`config.mk`:
```
export PLATFORM = ihp-sg13g2
export DESIGN_NAME = shift595_chain
export DESIGN_NICKNAME = d
export VERILOG_FILES = /design/src/rtl/shift595_pkg.sv /design/src/rtl/shift595_oe.sv /design/src/rtl/shift595_chain.sv
export SDC_FILE = /design/constraint.sdc
export NUM_CORES = 1
export LEC_CHECK = 0
export BUFFER_PORTS_ARGS = -buffer_cell sg13g2_buf_2
export CELL_PAD_IN_SITES_DETAIL_PLACEMENT = 0
export CELL_PAD_IN_SITES_GLOBAL_PLACEMENT = 1
export CORE_AREA = 22 22 129 132
export DETAILED_ROUTE_END_ITERATION = 10
export DIE_AREA = 0 0 151 154
export HOLD_SLACK_MARGIN = 0.05
export PLACE_DENSITY = 0.78
export SYNTH_ARGS = -nofsm -noshare
export SYNTH_HDL_FRONTEND = slang
export SYNTH_SLANG_ARGS = --single-unit
```
`constraint.sdc`:
```
create_clock -name clk -period 1.64 [get_ports clk]
set_input_delay 0.246 -clock clk [delete_from_list [all_inputs] [get_ports clk]]
set_output_delay 0.246 -clock clk [all_outputs]
set_load 0.02 [all_outputs]
```
`src/rtl/shift595_pkg.sv`:
```
// Shared types and default parameters for the 74HC595 chain driver.
package shift595_pkg;

  typedef enum logic [1:0] {
    IDLE  = 2'd0,
    LOAD  = 2'd1,
    SHIFT = 2'd2,
    LATCH = 2'd3
  } state_e;

  localparam int DEF_NUM_DEV   = 2;
  localparam int DEF_HALF_CNT  = 20;
  localparam int DEF_LATCH_CNT = 2;
  localparam int DEF_PWM_BITS  = 4;

endpackage

```
`src/rtl/shift595_oe.sv`:
```
// OE_N dimming: free-running PWM counter compared against brightness, held off until enabled.
module shift595_oe
  import shift595_pkg::*;
#(
  parameter int PWM_BITS = DEF_PWM_BITS
) (
  input  logic                clk,
  input  logic                rst_n,
  input  logic                en,
  input  logic [PWM_BITS-1:0] brightness,
  output logic                oe_n
);

  logic [PWM_BITS-1:0] cnt_q, cnt_d;

  always_comb begin
    cnt_d = cnt_q + 1'b1;  // natural wrap at 2^PWM_BITS-1
  end

  always_ff @(posedge clk or negedge rst_n) begin
    if (!rst_n) cnt_q <= '0;
    else        cnt_q <= cnt_d;
  end

  assign oe_n = !(en && (cnt_q < brightness));

endmodule

```
`src/rtl/shift595_chain.sv`:
```
// Serial driver for NUM_DEV daisy-chained 74HC595s with a one-entry frame buffer.
// Define SHIFT595_OE_PWM_EN to add the brightness port and PWM dimming of OE_N.
module shift595_chain
  import shift595_pkg::*;
#(
  parameter int NUM_DEV   = DEF_NUM_DEV,
  parameter int HALF_CNT  = DEF_HALF_CNT,
  parameter int LATCH_CNT = DEF_LATCH_CNT,
  parameter int PWM_BITS  = DEF_PWM_BITS
) (
  input  logic                 clk,
  input  logic                 rst_n,
  input  logic                 s_valid,
  output logic                 s_ready,
  input  logic [8*NUM_DEV-1:0] s_data,
  input  logic                 lsb_first,
`ifdef SHIFT595_OE_PWM_EN
  input  logic [PWM_BITS-1:0]  brightness,
`endif
  output logic                 SCLK,
  output logic                 RCLK,
  output logic                 DIO,
  output logic                 OE_N,
  output logic                 busy,
  output logic                 done
);

  localparam int W    = 8 * NUM_DEV;
  localparam int PH_W = $clog2(2 * HALF_CNT) + 1;
  localparam int BC_W = $clog2(W) + 1;
  localparam int LC_W = $clog2(LATCH_CNT) + 1;

  state_e            state_q, state_d;
  logic              pend_valid_q, pend_valid_d;
  logic [W-1:0]      pend_data_q, pend_data_d;
  logic              pend_lsb_q, pend_lsb_d;
  logic [W-1:0]      sreg_q, sreg_d;
  logic [BC_W-1:0]   bit_q, bit_d;
  logic [PH_W-1:0]   ph_q, ph_d;
  logic [LC_W-1:0]   lc_q, lc_d;
  logic              dio_q, dio_d;
  logic              sclk_q, sclk_d;
  logic              rclk_q, rclk_d;
  logic              busy_q, busy_d;
  logic              done_q, done_d;
  logic              rdy_q, rdy_d;
  logic              oe_en_q, oe_en_d;
  logic [W-1:0]      norm;
  logic              accept;

  always_comb begin
    state_d      = state_q;
    pend_valid_d = pend_valid_q;
    pend_data_d  = pend_data_q;
    pend_lsb_d   = pend_lsb_q;
    sreg_d       = sreg_q;
    bit_d        = bit_q;
    ph_d         = ph_q;
    lc_d         = lc_q;
    dio_d        = dio_q;
    done_d       = 1'b0;
    oe_en_d      = oe_en_q;

    // Frames are normalised to MSB-first so the shifter always sends sreg[W-1].
    for (int i = 0; i < W; i++)
      norm[i] = pend_lsb_q ? pend_data_q[W-1-i] : pend_data_q[i];

    accept = s_valid && rdy_q;
    if (accept) begin
      pend_valid_d = 1'b1;
      pend_data_d  = s_data;
      pend_lsb_d   = lsb_first;
    end

    case (state_q)
      IDLE: begin
        if (pend_valid_q || accept) state_d = LOAD;
      end
      LOAD: begin
        pend_valid_d = 1'b0;
        dio_d        = norm[W-1];
        sreg_d       = norm << 1;
        bit_d        = BC_W'(W - 1);
        ph_d         = '0;
        state_d      = SHIFT;
      end
      SHIFT: begin
        if (ph_q == PH_W'(2 * HALF_CNT - 1)) begin
          ph_d = '0;
          if (bit_q == '0) begin
            lc_d    = '0;
            state_d = LATCH;
          end else begin
            bit_d  = bit_q - 1'b1;
            dio_d  = sreg_q[W-1];
            sreg_d = sreg_q << 1;
          end
        end else begin
          ph_d = ph_q + 1'b1;
        end
      end
      LATCH: begin
        if (lc_q == LC_W'(LATCH_CNT - 1)) begin
          done_d  = 1'b1;
          oe_en_d = 1'b1;
          state_d = IDLE;
        end else begin
          lc_d = lc_q + 1'b1;
        end
      end
      default: state_d = IDLE;
    endcase

    // Outputs are registered copies of the next-state decode, so they are glitch-free.
    sclk_d = (state_d == SHIFT) && (ph_d >= PH_W'(HALF_CNT));
    rclk_d = (state_d == LATCH);
    busy_d = (state_d != IDLE);
    rdy_d  = !pend_valid_d;
  end

  always_ff @(posedge clk or negedge rst_n) begin
    if (!rst_n) begin
      state_q      <= IDLE;
      pend_valid_q <= 1'b0;
      pend_data_q  <= '0;
      pend_lsb_q   <= 1'b0;
      sreg_q       <= '0;
      bit_q        <= '0;
      ph_q         <= '0;
      lc_q         <= '0;
      dio_q        <= 1'b0;
      sclk_q       <= 1'b0;
      rclk_q       <= 1'b0;
      busy_q       <= 1'b0;
      done_q       <= 1'b0;
      rdy_q        <= 1'b0;
      oe_en_q      <= 1'b0;
    end else begin
      state_q      <= state_d;
      pend_valid_q <= pend_valid_d;
      pend_data_q  <= pend_data_d;
      pend_lsb_q   <= pend_lsb_d;
      sreg_q       <= sreg_d;
      bit_q        <= bit_d;
      ph_q         <= ph_d;
      lc_q         <= lc_d;
      dio_q        <= dio_d;
      sclk_q       <= sclk_d;
      rclk_q       <= rclk_d;
      busy_q       <= busy_d;
      done_q       <= done_d;
      rdy_q        <= rdy_d;
      oe_en_q      <= oe_en_d;
    end
  end

  assign SCLK    = sclk_q;
  assign RCLK    = rclk_q;
  assign DIO     = dio_q;
  assign busy    = busy_q;
  assign done    = done_q;
  assign s_ready = rdy_q;

`ifdef SHIFT595_OE_PWM_EN
  shift595_oe #(.PWM_BITS(PWM_BITS)) u_oe (
    .clk        (clk),
    .rst_n      (rst_n),
    .en         (oe_en_q),
    .brightness (brightness),
    .oe_n       (OE_N)
  );
`else
  assign OE_N = !oe_en_q;
`endif

endmodule
```
`ihp-sg13g2_excerpts/config.mk`:
```
# Excerpt of ihp-sg13g2/config.mk
# A value set with ?= is a default, which the design's own settings replace.
export DONT_USE_CELLS += \
sg13g2_lgcp_1 \
sg13g2_sighold \
sg13g2_slgcp_1 \
sg13g2_dfrbp_2
export IO_PLACER_V ?= Metal2
export IO_PLACER_H ?= Metal3
export MIN_ROUTING_LAYER    ?= Metal2
export MAX_ROUTING_LAYER    ?= Metal5
```
`ihp-sg13g2_excerpts/tech.lef`:
```
# Excerpt of ihp-sg13g2/lef/sg13g2_tech.lef
LAYER Metal2
  TYPE ROUTING ;
  DIRECTION VERTICAL ;
  PITCH 0.48 ;
  WIDTH 0.20 ;
END Metal2
LAYER Metal3
  TYPE ROUTING ;
  DIRECTION HORIZONTAL ;
  PITCH 0.42 ;
  WIDTH 0.20 ;
END Metal3
LAYER Metal4
  TYPE ROUTING ;
  DIRECTION VERTICAL ;
  PITCH 0.48 ;
  WIDTH 0.20 ;
END Metal4
LAYER Metal5
  TYPE ROUTING ;
  DIRECTION HORIZONTAL ;
  PITCH 0.42 ;
  WIDTH 0.20 ;
END Metal5
# Excerpt of ihp-sg13g2/lef/sg13g2_stdcell.lef
SITE CoreSite
  CLASS CORE ;
  SIZE 0.48 BY 3.78 ;
END CoreSite
```
`ihp-sg13g2_excerpts/setRC.tcl`:
```
# Excerpt of ihp-sg13g2/setRC.tcl
# Resistance in kohm and capacitance in pF, per um of wire. Final timing uses extracted values instead.
set_layer_rc -layer Metal2 -resistance 2.53519E-03 -capacitance 1.69121E-04
set_layer_rc -layer Metal3 -resistance 1.54329E-03 -capacitance 1.82832E-04
set_layer_rc -layer Metal4 -resistance 6.31424E-04 -capacitance 1.66454E-04
set_layer_rc -layer Metal5 -resistance 6.84051E-04 -capacitance 8.57431E-05
set_wire_rc -signal -resistance 2.07259E-03 -capacitance 1.73072E-04
set_wire_rc -clock -resistance 2.48603E-03 -capacitance 1.44812E-04
```
`ihp-sg13g2_excerpts/cells.lib`:
```
/* Parts of the Liberty data used for synthesis and timing (excerpt, values as in the source). It
   holds, for a selection of cell families, the type with the most instances after synthesis. Some
   cells of the worst setup path after synthesis are included. Some of that path's arcs have their
   delay table, with only the index points near the path's slews and loads. Where several tables fit
   an arc's edges, the slowest sets its delay; tables that set no delay on this path are left out.
   Other cells, attributes and tables are omitted. */
/* ihp-sg13g2/lib/sg13g2_stdcell_typ_1p20V_25C.lib */
library (sg13g2_stdcell_typ_1p20V_25C) {
  delay_model : table_lookup;
  capacitive_load_unit (1,pf);
  leakage_power_unit : "1pW";
  time_unit : "1ns";
  voltage_unit : "1V";
  nom_temperature : 25;
  nom_voltage : 1.2;
  operating_conditions (sg13g2_stdcell_typ_1p20V_25C) {
    process : 1;
    temperature : 25;
    voltage : 1.2;
  }
  lu_table_template (TIMING_DELAY_7x7ds1) {
    variable_1 : input_net_transition;
    variable_2 : total_output_net_capacitance;
  }
  cell (sg13g2_a21oi_1) {
    area : 9.072;
    cell_leakage_power : 114.477;
    pin (Y) {
      direction : "output";
      function : "!((A1*A2)+B1)";
    }
    pin (A1) {
      direction : "input";
      capacitance : 0.00301392;
    }
    pin (A2) {
      direction : "input";
      capacitance : 0.00304949;
    }
    pin (B1) {
      direction : "input";
      capacitance : 0.00287829;
    }
  }
  cell (sg13g2_and3_2) {
    area : 12.7008;
    pin (X) {
      direction : "output";
      function : "(A*B*C)";
      timing () {
        related_pin : "C";
        timing_sense : positive_unate;
        timing_type : combinational;
        cell_rise (TIMING_DELAY_7x7ds1) {
          index_1 ("0.0966, 0.174");
          index_2 ("0.001, 0.0468");
          values ( \
            "0.155033, 0.24422", \
            "0.177916, 0.268346" \
          );
        }
      }
    }
    pin (A) {
      direction : "input";
      capacitance : 0.00255446;
    }
    pin (B) {
      direction : "input";
      capacitance : 0.00252396;
    }
    pin (C) {
      direction : "input";
      capacitance : 0.00252784;
    }
  }
  cell (sg13g2_buf_8) {
    area : 23.5872;
    pin (X) {
      direction : "output";
      function : "A";
      timing () {
        related_pin : "A";
        timing_sense : positive_unate;
        timing_type : combinational;
        cell_fall (TIMING_DELAY_7x7ds1) {
          index_1 ("0.0186, 0.0966, 0.174");
          index_2 ("0.001, 0.1872, 0.312");
          values ( \
            "0.0630408, 0.128584, 0.164302", \
            "0.100198, 0.166951, 0.202729", \
            "0.124937, 0.193854, 0.229647" \
          );
        }
      }
    }
    pin (A) {
      direction : "input";
      capacitance : 0.00856578;
    }
  }
  cell (sg13g2_dfrbpq_1) {
    area : 48.9888;
    cell_leakage_power : 510.516;
    pin (Q) {
      direction : "output";
      function : "IQ";
      timing () {
        related_pin : "CLK";
        timing_sense : non_unate;
        timing_type : rising_edge;
        cell_rise (TIMING_DELAY_7x7ds1) {
          index_1 ("0.0186, 0.0966");
          index_2 ("0.001, 0.0234");
          values ( \
            "0.156312, 0.221556", \
            "0.193883, 0.259702" \
          );
        }
      }
    }
    pin (CLK) {
      direction : "input";
      capacitance : 0.00276968;
    }
    pin (D) {
      direction : "input";
      capacitance : 0.00141962;
    }
    pin (RESET_B) {
      direction : "input";
      capacitance : 0.00508666;
    }
    ff (IQ,IQN) {
      clear : "RESET_B'";
      clocked_on : "CLK";
      next_state : "D";
    }
  }
  cell (sg13g2_mux2_1) {
    area : 18.144;
    cell_leakage_power : 246.339;
    pin (X) {
      direction : "output";
      function : "(!S*A0)+(S*A1)";
      timing () {
        related_pin : "S";
        timing_sense : negative_unate;
        timing_type : combinational;
        when : "(A0 * !A1)";
        cell_rise (TIMING_DELAY_7x7ds1) {
          index_1 ("0.0186, 0.0966");
          index_2 ("0.001, 0.0234");
          values ( \
            "0.115562, 0.184804", \
            "0.148863, 0.218209" \
          );
        }
      }
    }
    pin (A0) {
      direction : "input";
      capacitance : 0.00278055;
    }
    pin (A1) {
      direction : "input";
      capacitance : 0.00288461;
    }
    pin (S) {
      direction : "input";
      capacitance : 0.00505031;
    }
  }
  cell (sg13g2_nand4_1) {
    area : 10.8864;
    pin (Y) {
      direction : "output";
      function : "!(A*B*C*D)";
      timing () {
        related_pin : "C";
        timing_sense : negative_unate;
        timing_type : combinational;
        cell_fall (TIMING_DELAY_7x7ds1) {
          index_1 ("0.0186, 0.0966");
          index_2 ("0.001, 0.0234, 0.039");
          values ( \
            "0.0791897, 0.257114, 0.379621", \
            "0.10484, 0.287102, 0.410026" \
          );
        }
      }
    }
    pin (A) {
      direction : "input";
      capacitance : 0.00287103;
    }
    pin (B) {
      direction : "input";
      capacitance : 0.00301034;
    }
    pin (C) {
      direction : "input";
      capacitance : 0.00302907;
    }
    pin (D) {
      direction : "input";
      capacitance : 0.00299934;
    }
  }
  cell (sg13g2_nor2_2) {
    area : 10.8864;
    pin (Y) {
      direction : "output";
      function : "!(A+B)";
      timing () {
        related_pin : "B";
        timing_sense : negative_unate;
        timing_type : combinational;
        cell_fall (TIMING_DELAY_7x7ds1) {
          index_1 ("0.0966, 0.174");
          index_2 ("0.0234, 0.039, 0.0648");
          values ( \
            "0.0870498, 0.10944, 0.141944", \
            "0.112864, 0.141504, 0.180362" \
          );
        }
      }
    }
    pin (A) {
      direction : "input";
      capacitance : 0.00580332;
    }
    pin (B) {
      direction : "input";
      capacitance : 0.00560432;
    }
  }
  cell (sg13g2_nor3_2) {
    area : 16.3296;
    pin (Y) {
      direction : "output";
      function : "!(A+B+C)";
      timing () {
        related_pin : "B";
        timing_sense : negative_unate;
        timing_type : combinational;
        cell_rise (TIMING_DELAY_7x7ds1) {
          index_1 ("0.174, 0.3294");
          index_2 ("0.001, 0.0468");
          values ( \
            "0.103805, 0.324675", \
            "0.121817, 0.374676" \
          );
        }
      }
    }
    pin (A) {
      direction : "input";
      capacitance : 0.00575969;
    }
    pin (B) {
      direction : "input";
      capacitance : 0.0057518;
    }
    pin (C) {
      direction : "input";
      capacitance : 0.00557185;
    }
  }
  cell (sg13g2_o21ai_1) {
    area : 9.072;
    cell_leakage_power : 126.64;
    pin (Y) {
      direction : "output";
      function : "!((A1+A2)*B1)";
    }
    pin (A1) {
      direction : "input";
      capacitance : 0.00337155;
    }
    pin (A2) {
      direction : "input";
      capacitance : 0.0033406;
    }
    pin (B1) {
      direction : "input";
      capacitance : 0.00320963;
    }
  }
}
```
## The excerpt's cells in the synthesized netlist

Instances and area:

| cell | number | area of all instances (um^2) |
|---|---|---|
| dfrbpq_1 | 56 | 2743.4 |
| o21ai_1 | 29 | 263.1 |
| a21oi_1 | 28 | 254.0 |
| mux2_1 | 27 | 489.9 |
| nand4_1 | 4 | 43.5 |
| buf_8 | 1 | 23.6 |
| nor3_2 | 1 | 16.3 |
| and3_2 | 1 | 12.7 |
| nor2_2 | 1 | 10.9 |
| types not in the excerpt (19) | 124 | 1128.5 |
| total | 272 | 4985.9 |

## Worst setup path after synthesis, arc by arc

Ideal clock, no wire load.

| launch | value |
|---|---|
| kind | register -> register |
| clock arrival at the launching flip-flop | 0.0000 ns |

Arcs:

| cell | pins | edge in and out | slew at the input (ns) | fanout | load (pF) | cell delay (ns) |
|---|---|---|---|---|---|---|
| dfrbpq_1 | CLK->Q | rise->rise | 0.0000 | 8 | 0.0233 | 0.2122 |
| and3_2 | C->X | rise->rise | 0.1027 | 4 | 0.0122 | 0.1787 |
| nand4_1 | C->Y | rise->fall | 0.0524 | 6 | 0.0206 | 0.2477 |
| nor3_2 | B->Y | fall->rise | 0.2556 | 4 | 0.0154 | 0.1877 |
| nor2_2 | B->Y | rise->fall | 0.1547 | 7 | 0.0384 | 0.1324 |
| buf_8 | A->X | fall->fall | 0.0932 | 10 | 0.0478 | 0.1153 |
| mux2_1 | S->X | fall->rise | 0.0355 | 1 | 0.0014 | 0.1240 |

| at the end point | value |
|---|---|
| arrival | 1.1981 ns |
| required time | 1.5212 ns |
| slack | 0.3231 ns |

==> summary.md <==
| Metric | Value |
|---|---|
| Final non-filler cell area | 5447 µm² |
| Clock-pin slew of the registers on the worst-case setup and hold paths | 0.05 ns |
| DR vias/cell | 6.290 |
| Actual slew at the worst max-slew pin | 0.2687 ns |
| Via count | 2019 |
| Top_reg_cell synth | dfrbpq_1 |
| Ys Warns | 1 |
| Ratio of cells with drive above 1 in the final layout | 0.1433 |
| Gr usage total | 0.04613 |
| Status | finished clean |
| Fin nets | 343 |
| Final setup vio count | 0 |
| Worst EP arrival | 1.53 ns |
| CTS sink count | 56 |
| Starting DRT DRC Count | 88 |
| Crit path launch type | flip-flop |
| # placed instances | 312 |
| # DRC | 0 |
| Area grow syn2layout | 9.243% |
| Congestion Overflow GR | 0 |
| Initial core utilization | 0.4421 |
| Max-fanout violation count | 0 |
| RSZ-0062 raised after global routing | no |
| Cts repair resizes | 0 |
| Pre-Repair DR Iteration Count | 4 |
| HP Class | input port to flip-flop |
| Yosys top cell by area | dfrbpq_1 |
| # diodes | 0 |
| Synth unique cells | 28 |
| Syn avg cell area | 18.33 µm² |
| FF-to-FF setup slack | 0.22 ns |
| DP Area | 5316 µm² |
| Reg2reg start | bit_q[0] |
| Cts bufs inserted | 9 |
| Final period utilization | 0.8650 |
| Worst IR drop on VDD | 3.865 mV |
| Highest Clock Rate | 0.7049 GHz |
| PwrDens | 514.8 nW/µm² |
| Cts hold-fix bufs | 0 |
| Fin crit period | 1.419 ns |
| Die width | 151 µm |
| Ports | 27 |
| Largest net degree at the start of global routing | 9 |
| Post-route ant nets | 0 |
| Worst Skew | 0.008623 ns |
| Die area | 23250 µm² |
| CTS tree | built |
| First-pass GRT wire length | 12.00 mm |
| Post-CTS setup buffers | 0 |
| Final WL | 7.439 mm |
| Initial antenna violation count | 0 |
| CP required | 1.75 ns |
| Synth top area share | 0.5502 |
| Worst setup path start | bit_q[0] |
| Synth Instances | 272 |
| Worst R2R Path Depth | 6 |
| Core box area | 11280 µm² |
| PortBufs | 26 |
| Die Ht | 154 µm |
| Number of global-route vias before repair | 2037 |
| H-tree levels | 3 |
| DR WL/cell | 23.17 µm |
| CP Capture Type | flip-flop |
| Mapped Nets | 292 |
| Mapped cell area | 4986 µm² |
| DP Wirelength | 5.698 mm |
| Max clock buf depth | 2 |
| Final GP Congestion | 0.4728 |
| Max Transition Viols Final | 0 |
| Setup_tns | 0 ns |
| Type of the worst setup path | flip-flop to flip-flop |
| Core Rows | 28 |
| Tap cells | 0 |
| Number of fill cells | 649 |
| Leakage Power | 394.3 nW |
| Commonest non-fill, non-tap cell in the layout | dfrbpq_1 |
| End of the critical path | sreg_q[6] |
| Final hold vios | 0 |
| Register bit count reported by yosys | 56 |
| Largest cells by area after synthesis | dfrbpq_1, mux2_1, o21ai_1, a21oi_1, nand2_1 |
| Seq/Total Area, Yosys | 0.5502 |
| Most frequent cells in the layout | dfrbpq_1, o21ai_1, a21oi_1, buf_1 |
| Max-slew headroom | 0.8929 |
| Crit path max fanout | 6 |
| Reg-to-reg endpoint | sreg_q[6] |
| Root Driver | buf_4 |
| Finished Layout Cells | 321 |
| Max_cap viols | 0 |
| Worst-Skew Late Latency | 0.24 ns |
power breakdown:
| group | total [mW] | switching (mW) | internal (mW) |
|---|---|---|---|
| sequential | 2.04 | 0.0597 | 1.98 |
| clock | 0.484 | 0.281 | 0.203 |
| combinational | 0.283 | 0.126 | 0.158 |
| total | 2.80 | 0.467 | 2.34 |
sequential cells by signal, summed over array words and instances (netlist names), 2 cells and up:
name / count
pend_data_q: 16
sreg_q: 15
ph_q: 7
bit_q: 5
lc_q: 2
state_q: 2
worst min-delay path by stage:
stage                from         endpoint  slack (ns)  cells after the start
6_report        s_data[9]   pend_data_q[9]        0.20                      2
5_1_grt        s_data[14]  pend_data_q[14]        0.17                      2
4_1_cts         s_data[0]   pend_data_q[0]        0.19                      2
3_5_place_dp      oe_en_q          oe_en_q        0.28                      2
3_3_place_gp      lc_q[1]          lc_q[1]        0.27                      1
2_1_floorplan    bit_q[2]         bit_q[2]        0.26                      1
metal layers:
layer   share of wire  GRT usage  vias to the layer above  wire length (µm)
Metal5              0          0                        -                 0
Metal2           0.55     0.1178                      898              4076
Metal4          0.017          0                        0               123
Metal1              -          -                     1092                 -
Metal3           0.44    0.07150                       29              3238
stage by stage:
stage	util	power (mW)	setup slack, ns	hold WS (ns)
finish	0.4829	2.804	0.2214	0.2023
floorplan	-	2.256	0.3231	0.2604
global route	0.4829	2.904	0.1445	0.1731
detailed placement	0.4714	2.350	0.2349	0.2808
global placement	0.4714	2.339	0.3102	0.2710
CTS	0.4829	2.826	0.2248	0.1872
kinds of logic (layout without fill, tap and decap cells):
logic type | after synthesis | count (layout) | synth area share
AND/OR/NAND/NOR | 101 | 101 | 0.1834
AO/OA/AOI/OAI | 60 | 60 | 0.1110
flip-flops | 56 | 56 | 0.5502
multiplexers | 33 | 33 | 0.1223
buffers and inverters | 22 | 71 | 0.03312
cell usage after synthesis (6+ instances only):
master / number
dfrbpq_1: 56
o21ai_1: 29
a21oi_1: 28
mux2_1: 27
nand2_1: 27
nor2b_1: 19
buf_1: 15
nor3_1: 10
nor2_1: 9
nand2b_1: 7
inv_1: 6
mux2_2: 6
area by class of cell:
| type | instances | area [µm²] | share of cell area |
|---|---|---|---|
| Inverter | 6 | 32.66 | 0.005996 |
| Clock buffer | 9 | 130.6 | 0.02398 |
| Sequential cell | 56 | 2743 | 0.5037 |
| Timing Repair Buffer | 56 | 462.7 | 0.08494 |
| Multi-Input combinational cell | 194 | 2077 | 0.3814 |
worst max-delay path: stages (launching register included):
cell and delay, ns:
dfrbpq_1 0.21, or3_1 0.20, nor3_1 0.24, nor3_2 0.13
nor2_2 0.11, buf_1 0.19, mux2_2 0.21
Power figures use the tool's default switching activity.
